File: config.mk
export PLATFORM = asap7
export DESIGN_NAME = sram_ctrl
export DESIGN_NICKNAME = d
export VERILOG_FILES = /design/src/rtl/sram_ctrl_pkg.sv /design/src/rtl/sram_rd_buf.sv /design/src/rtl/sram_ctrl.sv
export SDC_FILE = /design/constraint.sdc
export NUM_CORES = 1
export LEC_CHECK = 0
export ABC_CLOCK_PERIOD_IN_PS = 1170
export BUFFER_PORTS_ARGS = -buffer_cell BUFx2_ASAP7_75t_R
export CAP_MARGIN = 20
export CORE_ASPECT_RATIO = 1.4
export CORE_MARGIN = 1
export CORE_UTILIZATION = 51
export CORNER = WC
export DETAILED_ROUTE_END_ITERATION = 16
export PLACE_DENSITY = 0.95
export RECOVER_POWER = 25
export SETUP_SLACK_MARGIN = 15.0
export SLEW_MARGIN = 20
export SYNTH_ARGS = -nofsm -noshare
export SYNTH_HDL_FRONTEND = slang
export SYNTH_HIERARCHICAL = 1
export SYNTH_MINIMUM_KEEP_SIZE = 0
export SYNTH_SLANG_ARGS = --single-unit
File: constraint.sdc
# times in ps, capacitances in fF
create_clock -name clk -period 1170 [get_ports clk]
set_input_delay 234 -clock clk [delete_from_list [all_inputs] [get_ports clk]]
set_output_delay 234 -clock clk [all_outputs]
set_load 1 [all_outputs]
File: src/rtl/sram_ctrl_pkg.sv
// Shared types and constants for the SRAM controller: FSM state encoding,
// default parameter values and external SRAM bus widths.
package sram_ctrl_pkg;

  typedef enum logic [1:0] {
    IDLE = 2'd0,
    LO   = 2'd1,
    HI   = 2'd2,
    DONE = 2'd3
  } state_t;

  localparam int DEF_BASE_ADDR   = 1024;
  localparam int DEF_WAIT_CYCLES = 5;
  localparam int SRAM_DW         = 16;
  localparam int SRAM_AW         = 18;
  localparam int WORD_AW         = SRAM_AW - 1;
  localparam int CNT_W           = 4;

endpackage

File: src/rtl/sram_rd_buf.sv
// One-entry last-read buffer (word address, data, valid) used when the
// controller is built with SRAM_RD_BYPASS_EN.
module sram_rd_buf
  import sram_ctrl_pkg::*;
(
  input  logic               clk,
  input  logic               rst,
  input  logic               fill,
  input  logic [WORD_AW-1:0] fill_addr,
  input  logic [31:0]        fill_data,
  input  logic               clear,
  input  logic [WORD_AW-1:0] lookup_addr,
  output logic               hit,
  output logic [31:0]        data
);

  logic               valid;
  logic [WORD_AW-1:0] tag;
  logic [31:0]        store;

  always_ff @(posedge clk or posedge rst) begin
    if (rst) begin
      valid <= 1'b0;
      tag   <= '0;
      store <= '0;
    end else if (clear) begin
      valid <= 1'b0;
    end else if (fill) begin
      valid <= 1'b1;
      tag   <= fill_addr;
      store <= fill_data;
    end
  end

  assign hit  = valid && (tag == lookup_addr);
  assign data = store;

endmodule

File: src/rtl/sram_ctrl.sv
// Pipeline MEM-stage to 16-bit async SRAM bridge: each 32-bit access is split
// into a low and a high half-word phase. Optional read bypass: SRAM_RD_BYPASS_EN.
//
// state | meaning
// IDLE  | waiting for wr_en/rd_en; ready high only when no request
// LO    | low half-word access, WAIT_CYCLES cycles
// HI    | high half-word access, WAIT_CYCLES cycles
// DONE  | ready high for one cycle, then back to IDLE
module sram_ctrl
  import sram_ctrl_pkg::*;
#(
  parameter int BASE_ADDR   = DEF_BASE_ADDR,
  parameter int WAIT_CYCLES = DEF_WAIT_CYCLES
) (
  input  logic               clk,
  input  logic               rst,
  input  logic               wr_en,
  input  logic               rd_en,
  input  logic [31:0]        address,
  input  logic [31:0]        wdata,
  output logic [31:0]        rdata,
  output logic               ready,
  output logic [SRAM_AW-1:0] sram_addr,
  output logic [SRAM_DW-1:0] sram_dq_o,
  input  logic [SRAM_DW-1:0] sram_dq_i,
  output logic               sram_dq_oe,
  output logic               sram_we_n
);

  localparam logic [CNT_W-1:0] CNT_LAST = CNT_W'(WAIT_CYCLES - 1);

  state_t             state, state_nxt;
  logic [CNT_W-1:0]   cnt, cnt_nxt;
  logic [31:0]        rdata_q;
  logic [31:0]        offset;
  logic [WORD_AW-1:0] word_addr;
  logic               req, last;
  logic               hit;
  logic [31:0]        hit_data;
  logic               unused_bits;

  assign offset      = address - 32'(BASE_ADDR);
  assign word_addr   = offset[WORD_AW+1:2];
  assign unused_bits = ^{offset[31:WORD_AW+2], offset[1:0]};
  assign req         = wr_en | rd_en;
  assign last        = (cnt == CNT_LAST);

`ifdef SRAM_RD_BYPASS_EN
  logic buf_hit, buf_fill, buf_clear;

  assign buf_fill  = (state == HI) && last && !wr_en;
  assign buf_clear = (state == IDLE) && wr_en;

  sram_rd_buf u_rd_buf (
    .clk         (clk),
    .rst         (rst),
    .fill        (buf_fill),
    .fill_addr   (word_addr),
    .fill_data   ({sram_dq_i, rdata_q[15:0]}),
    .clear       (buf_clear),
    .lookup_addr (word_addr),
    .hit         (buf_hit),
    .data        (hit_data)
  );

  assign hit   = (state == IDLE) && rd_en && !wr_en && buf_hit;
  assign rdata = hit ? hit_data : rdata_q;
`else
  assign hit      = 1'b0;
  assign hit_data = '0;
  assign rdata    = rdata_q;
`endif

  always_ff @(posedge clk or posedge rst) begin
    if (rst) begin
      state   <= IDLE;
      cnt     <= '0;
      rdata_q <= '0;
    end else begin
      state <= state_nxt;
      cnt   <= cnt_nxt;
      // a bypass hit also counts as a read, so the held value follows it
      if (hit)
        rdata_q <= hit_data;
      else if ((state == LO) && last && !wr_en)
        rdata_q[15:0] <= sram_dq_i;
      else if ((state == HI) && last && !wr_en)
        rdata_q[31:16] <= sram_dq_i;
    end
  end

  always_comb begin
    state_nxt  = state;
    cnt_nxt    = cnt;
    ready      = 1'b0;
    sram_addr  = '0;
    sram_dq_o  = '0;
    sram_dq_oe = 1'b0;
    sram_we_n  = 1'b1;
    case (state)
      IDLE: begin
        ready = !req || hit;
        if (req && !hit) begin
          state_nxt = LO;
          cnt_nxt   = '0;
        end
      end
      LO, HI: begin
        sram_addr = {word_addr, state == HI};
        if (wr_en) begin
          sram_we_n  = 1'b0;
          sram_dq_oe = 1'b1;
          sram_dq_o  = (state == HI) ? wdata[31:16] : wdata[15:0];
        end
        if (last) begin
          cnt_nxt   = '0;
          state_nxt = (state == LO) ? HI : DONE;
        end else begin
          cnt_nxt = cnt + CNT_W'(1);
        end
      end
      DONE: begin
        ready     = 1'b1;
        state_nxt = IDLE;
      end
      default: state_nxt = IDLE;
    endcase
  end

endmodule

# Yosys cells after proc, flatten, opt, wreduce, memory -nomap -nowiden
# Index checks and enable logic that the tools add are counted.
# totals
ff_bits	38
in_bits	84
out_inout_bits	69
wordCells	42
# op_classes
n_addsub	2
eq_ne	6
muxes	16
bitwise_logic	2
n_reduce_logical	12
# op_table
operator	n
two-way mux 16 bit	3
subtractor 19 x 11 -> 19 bit, second input constant	1
two-way mux 18 bit	1
two-way mux 4 bit	2
case mux 4 bit (2 select lines)	1
case mux 2 bit (3 select lines)	1
AND reduction 2 bit	3
two-way mux 1 bit	5
adder 4 x 1 -> 4 bit, second input constant	1
equality test 2 bit, second input constant	2
equality test 4 x 3 -> 1 bit, second input constant	1
logical AND 1 bit	4
two-way mux 2 bit	2
!= test 2 bit, second input constant	2
equality test 2 x 1 -> 1 bit, second input constant	1
zero test 1 bit	2
zero test 2 bit	1
case mux 1 bit (2 select lines)	1
nonzero test 2 bit	1
OR reduction 2 bit	1
inverter 1 bit	1
OR 1 bit	1

# Depth between registers and ports, before layout
# Gate-level depths: netlist of run 1.
# depth
depth_word	5
ltp_mapped	7
mapped_depth_nobuf	5

# Worst setup path after synthesis of run 1
# Ideal clock, no wire load.
# synth_path
path_kind	input -> output
start	in address[11]
end	out sram_addr[15]
arrival_time_ps	450.9
required_ps	936.0
setup_slack_ps	485.1
stages	5
path_buffers	1
path_cell_list	OR4x1 > BUFx6f > OR3x1 > XNOR2x1 > AND2x4
# synth_via
elab_chain_cells	2
# synth_rtl
item	line	source
from (decl)	sram_ctrl.sv:19	input logic [31:0] address,
subtractor 19 x 11 -> 19 bit	sram_ctrl.sv:42	assign offset = address - 32'(BASE_ADDR);
two-way mux 18 bit	sram_ctrl.sv:100	case (state)
to (decl)	sram_ctrl.sv:23	output logic [SRAM_AW-1:0] sram_addr,
# No other way between the ends.

# Worst setup path after layout of run 1
# Ends and elaborated chain as after synthesis.

==> results of run 1 <==
[cells in the final DEF, fill, tap and decap left out, drive strengths merged, types with 2 or more instances in the layout]
cell type	instances
AND2	32
AOI21	5
TIEHI	38
OA21	35
AND5	2
OAI21	5
INV	41
BUF	148
NAND2	5
OR3	6
AND3	18
AO21	51
XNOR2	5
DFFASRHQN	38
NOR2	4
[worst paths after layout]
kind / slack, ps / cells past startpoint / from / to
max in group asynchronous: 793 / 4 / rst / rdata[14]
setup / recovery: 413 / 6 / address[11] / sram_addr[15]
hold reg to reg: 119 / 3 / rdata[7] / rdata[7]
min in group asynchronous: 160 / 2 / rst / rdata[19]
hold / removal: 119 / 3 / rdata[7] / rdata[7]
setup reg to reg: 689 / 5 / state[1] / rdata[30]
[final cells by class]
class | count | area [um2] | area share
Sequential cell | 38 | 14.4 | 0.294
Clock buffer | 8 | 0.816 | 0.0167
Timing Repair Buffer | 140 | 10.2 | 0.208
Multi-Input combinational cell | 174 | 17.9 | 0.365
Tap cell | 72 | 2.10 | 0.0429
Tie cell | 38 | 1.66 | 0.0339
Inverter | 41 | 1.90 | 0.0387
[stage by stage]
step	std cells	worst slack, ps	util
final	511	413	0.712
after global routing	511	406	0.712
after CTS	509	412	0.710
after detailed placement	501	412	0.698
after global placement	501	418	0.698
after floorplan	308	485	-
[sequential cells by signal, indices dropped and copies added (netlist names)]
signal / flops
cnt: 4
rdata: 32
state: 2
[kinds of logic (layout without fill, tap and decap cells)]
family          count (synthesis)  count (layout)  synth area share
simple gates                   71              71             0.208
xor+xnor                        6               6            0.0273
flops                          38              38             0.397
other cells                     1              38           0.00121
compound gates                 97              97             0.258
buf+inv                        58             189             0.109
[worst max-delay path, stage by stage]
cell and delay [ps]:
BUFx2 31, OR4x1 91, OR3x1 68, XNOR2x1 39, AND2x4 30, BUFx2 30
[power by group through the flow]
stage | registers (W) | clock network, W | logic, W
CTS | 0.0000465 | 0.0000184 | 0.0000833
global placement | 0.0000471 | 0 | 0.0000816
floorplan | 0.0000447 | 0 | 0.0000657
detailed placement | 0.0000474 | 0 | 0.0000830
global route | 0.0000471 | 0.0000195 | 0.0000869
finish | 0.0000464 | 0.0000185 | 0.0000827
[layer usage]
metal	part of all wire	track usage	vias to the layer above	routed length, um
M7	0	0	-	0
M6	0	0	0	0
M5	0.098	0.0574	0	83
M4	0.096	0.0295	94	81
M3	0.50	0.195	238	422
M2	0.31	0.181	1568	261
M1	-	-	1179	-
==> results.cfg, run 1 <==
[setup_path]
critPathKind = in -> out
path_max_fanout = 6
startpoint_type = primary input
cp-end-kind = primary output
required_ps = 936
arrival_ps = 523

[pwr]
clkPwrFrac = 0.125
power.density_nw_per_um2 = 3020
total_leakage_power_nw = 541
pwr-share-seq = 0.314
power_w = 0.000148
p_int_w = 0.0000947
swShare = 0.355
comb_power_share = 0.560
peakVddDrop_mv = 0.832
p_sw_w = 0.0000524

[cells_and_area]
num-nets-final = 522
fin_area_um2 = 49.0
drive_above_1_share = 0.519
fill_cells = 359
area.growth.synth_to_final_pct = 35.0
n_antenna_cell = 0

[sta]
whs_ps = 119
fin_crit_ps = 757
finClkSkew_ps = 6.44
period_share = 0.647
max_slew.worst_pin.slew_ps = 136
fin_setup_tns_ps = 0
final_max_slew_viol_count = 0
rsz0062_at_grt = false
finalSetupViolations = 0
hold_viol = 0
fmax_ghz = 1.32
slew_headroom = 0.576

[synthesis]
synth_top_cell_by_area = DFFASRHQNx1
ys.flop_type = DFFASRHQNx1
syn_avg_cell_area_um2 = 0.134
synth_top_area_share = 0.397
ys_ff_latch = 38
syn_area_um2 = 36.3
yosys_warnings = 32
synth_top_cells_by_count = AO21x1, DFFASRHQNx1, INVx1
async_flop_share = 1.00
netlist_instances = 271
yosysSeqAreaShare = 0.397
synth_area_leaders = DFFASRHQNx1, AO21x1, OA21x2, AND2x2, INVx1
synth.most_common_cell = AO21x1
ys_types = 29

[route]
drc = 0
ant_nets = 0
drtIter0Drc = 42
wl_um = 848
post_drt_wl_per_cell_um = 1.66
viasPerCell = 6.03
dr.pass1.iters = 3
vias = 3079

[cts]
root_buffer = BUFx2
holdBufCountCts = 0
cts_setup_buffers = 0
clock_latency_ps = 76
clock_sinks = 38
cts_made_buffers = 5
htreeDepth = 2
post_cts_resized = 0
max-clock-path-buffers = 2
cts_tree = built
clk_pin_slew_ps = 53

[die]
core-area_um2 = 68.8
dieArea_um2 = 109
chipHeight_um = 12.0
num_io_pins = 153
fp.dieW_um = 9.13
start_util = 0.528
rows = 36

[min_path]
hold_path_class = reg -> reg

[placed_design]
io_buffers = 137
gp_congestion = 0.569
dpl_cell_area_um2 = 48.0
dp_hpwl_um = 681

[global_route]
track_usage = 0.0944
grt_max_degree = 39
grt_pass1_vias = 3061
overflow = 0
grt_pass1_wl_um = 1380

[flow_run]
drv_cap = 0

[run_status]
status = finished clean
Note: power is estimated with default switching activity, not from simulation.
==> run 2, diff against run 1 <==
- ABC_AREA: default -> 1
- ABC_CLOCK_PERIOD_IN_PS: 1170 -> 790
- CORE_UTILIZATION: 51 -> 49
- PLACE_DENSITY: 0.95 -> 0.91
- clock period: 1170 -> 790 ps (I/O delays scaled with it)
==> results.cfg, run 2 <==
[run_status]
status = finished clean

[setup_path]
rr_startpoint = state[1]
max_stage_delay_ps = 128
cp-end-kind = primary output
cp_top_family = flip-flops
required_ps = 632
r2r_cells = 5
startpoint_type = flip-flop
crit_path_top_delay_cell = DFFASRHQNx1
r2r_end = rdata[27]
r2r_slack_ps = 271
worst-path-buf-inv = 2
arrival_ps = 471
path_max_fanout = 18
critPathKind = reg -> out
path_cells = BUFx4f, XOR2x2, AND2x4, AND2x2, BUFx2

[sta]
worst_slack_ps = 161
finClkSkew_ps = 8.14
period_share = 0.797
slew_headroom = 0.381
fin_crit_ps = 629
fmax_ghz = 1.59
finalSetupViolations = 0
hold_viol = 0
max_slew.worst_pin.slew_ps = 198
fin_setup_tns_ps = 0
rsz0062_at_grt = false
final_max_slew_viol_count = 0

[route]
drtIter0Drc = 72
wl_m2_um = 271
viasPerCell = 5.99
m4WireLength_um = 71
highest_layer = M5
wl_um = 932
vias = 3310
post_drt_wl_per_cell_um = 1.69
dr.pass1.iters = 5
ant_nets = 0
drc = 0
wl_m3_um = 479

[placed_design]
gp_congestion = 0.563
io_buffers = 137
dp_hpwl_um = 767
place_ws_ps = 209
dpl_cell_area_um2 = 53.7

[pwr]
p_int_w = 0.000170
peakVddDrop_mv = 1.58
pwr-share-seq = 0.297
total_leakage_power_nw = 533
swShare = 0.444
power.density_nw_per_um2 = 5620
comb_power_share = 0.637
clkPwrFrac = 0.066
p_sw_w = 0.000136

[synthesis]
yosysSeqAreaShare = 0.348
syn_avg_cell_area_um2 = 0.136
synth_area_leaders = DFFASRHQNx1, NAND3x1, OAI21x1, AND2x2, NAND2x2
synth.most_common_cell = INVx1
synth_top_area_share = 0.348
yosys_warnings = 32
synth_top_cells_by_count = INVx1, OAI21x1, DFFASRHQNx1
ys_ff_latch = 38
ys_types = 27
synth_top_cell_by_area = DFFASRHQNx1
netlist_instances = 305
ys.flop_type = DFFASRHQNx1
syn_area_um2 = 41.4
async_flop_share = 1.00

[cts]
htreeDepth = 2
cts_setup_buffers = 0
clock_latency_ps = 76
clk_pin_slew_ps = 51
post_cts_resized = 0
cts_tree = built
holdBufCountCts = 0
cts_made_buffers = 5
clock_sinks = 38
max-clock-path-buffers = 2
root_buffer = BUFx2

[die]
num_io_pins = 153
core-area_um2 = 81.3
dieArea_um2 = 126
start_util = 0.509
rows = 39
fp.dieW_um = 9.77
chipHeight_um = 12.9

[global_route]
overflow = 0
grt_pass1_vias = 3260
grt_pass1_wl_um = 1480
track_usage = 0.0899
grt_max_degree = 28

[cells_and_area]
final_cell_mix = BUFx2, INVx1, OAI21x1
n_antenna_cell = 0
final_common_cell = BUFx2
drive_above_1_share = 0.444
fin_area_um2 = 54.5
num-nets-final = 559
largest_reg_flops = 32
area.growth.synth_to_final_pct = 31.7

[min_path]
hp-start = rdata[23]
hold_path_class = reg -> reg
worstHoldEndpoint = rdata[23]
hold_depth = 1

[flow_run]
drv_cap = 0
-- run 2: cell types whose count changed after synthesis, moves of 9 or more --
cell and change:
AND2x4 -9, OAI21x1 +36, NAND2x2 +13, AND2x2 +9, OA21x2 -31, NAND3x1 +32, NAND2x1 +16, AO21x1 -34
-- run 2: worst max-delay path by stage --
stage | start | endpoint | slack (ps) | depth (start not counted)
after floorplan | address[10] | sram_addr[16] | 300 | 5
after global placement | address[10] | sram_addr[17] | 214 | 7
after detailed placement | address[10] | sram_addr[16] | 209 | 7
after CTS | state[0] | sram_dq_o[8] | 118 | 4
after global routing | state[0] | sram_dq_o[8] | 138 | 5
final | state[0] | sram_dq_o[10] | 161 | 5
-- run 2: final cells by class --
class | instances | area (um2)
Fill cell | 439 | 26.8
Tie cell | 38 | 1.66
Sequential cell | 38 | 14.4
Tap cell | 78 | 2.27
Clock buffer | 7 | 0.510
Timing Repair Buffer | 141 | 10.4
Inverter | 49 | 2.30
Multi-Input combinational cell | 202 | 22.9
-- run 2: cells by family (layout without fill, tap and decap cells) --
| kind of cell | after synthesis | after routing | share of synthesized area |
|---|---|---|---|
| xor+xnor | 3 | 3 | 0.0116 |
| compound gates | 70 | 70 | 0.184 |
| buf+inv | 64 | 197 | 0.0965 |
| other cells | 1 | 38 | 0.00106 |
| flops | 38 | 38 | 0.348 |
| simple gates | 129 | 129 | 0.359 |
-- run 2: through the flow --
step                      hold slack [ps]  total power [W]  std cells   util
after floorplan                      79.4         0.000234        342      -
after global placement               82.6         0.000283        544  0.661
after detailed placement             83.3         0.000287        544  0.661
after CTS                            82.1         0.000306        551  0.667
after global routing                 83.6         0.000320        553  0.670
final                                81.3         0.000306        553  0.670
-- run 2: power by group through the flow --
stage                     sequential [W]  combinational (W)   clock, W
after floorplan                0.0000887           0.000145          0
after global routing           0.0000922           0.000206  0.0000218
after detailed placement       0.0000952           0.000192          0
final                          0.0000909           0.000195  0.0000201
after global placement         0.0000944           0.000188          0
after CTS                      0.0000937           0.000192  0.0000203
-- run 2: per-layer routing --
metal	global-route usage	up-vias
M5	0.0561	0
M6	0	0
M1	-	1270
M7	0	-
M4	0.0293	113
M2	0.156	1683
M3	0.198	244
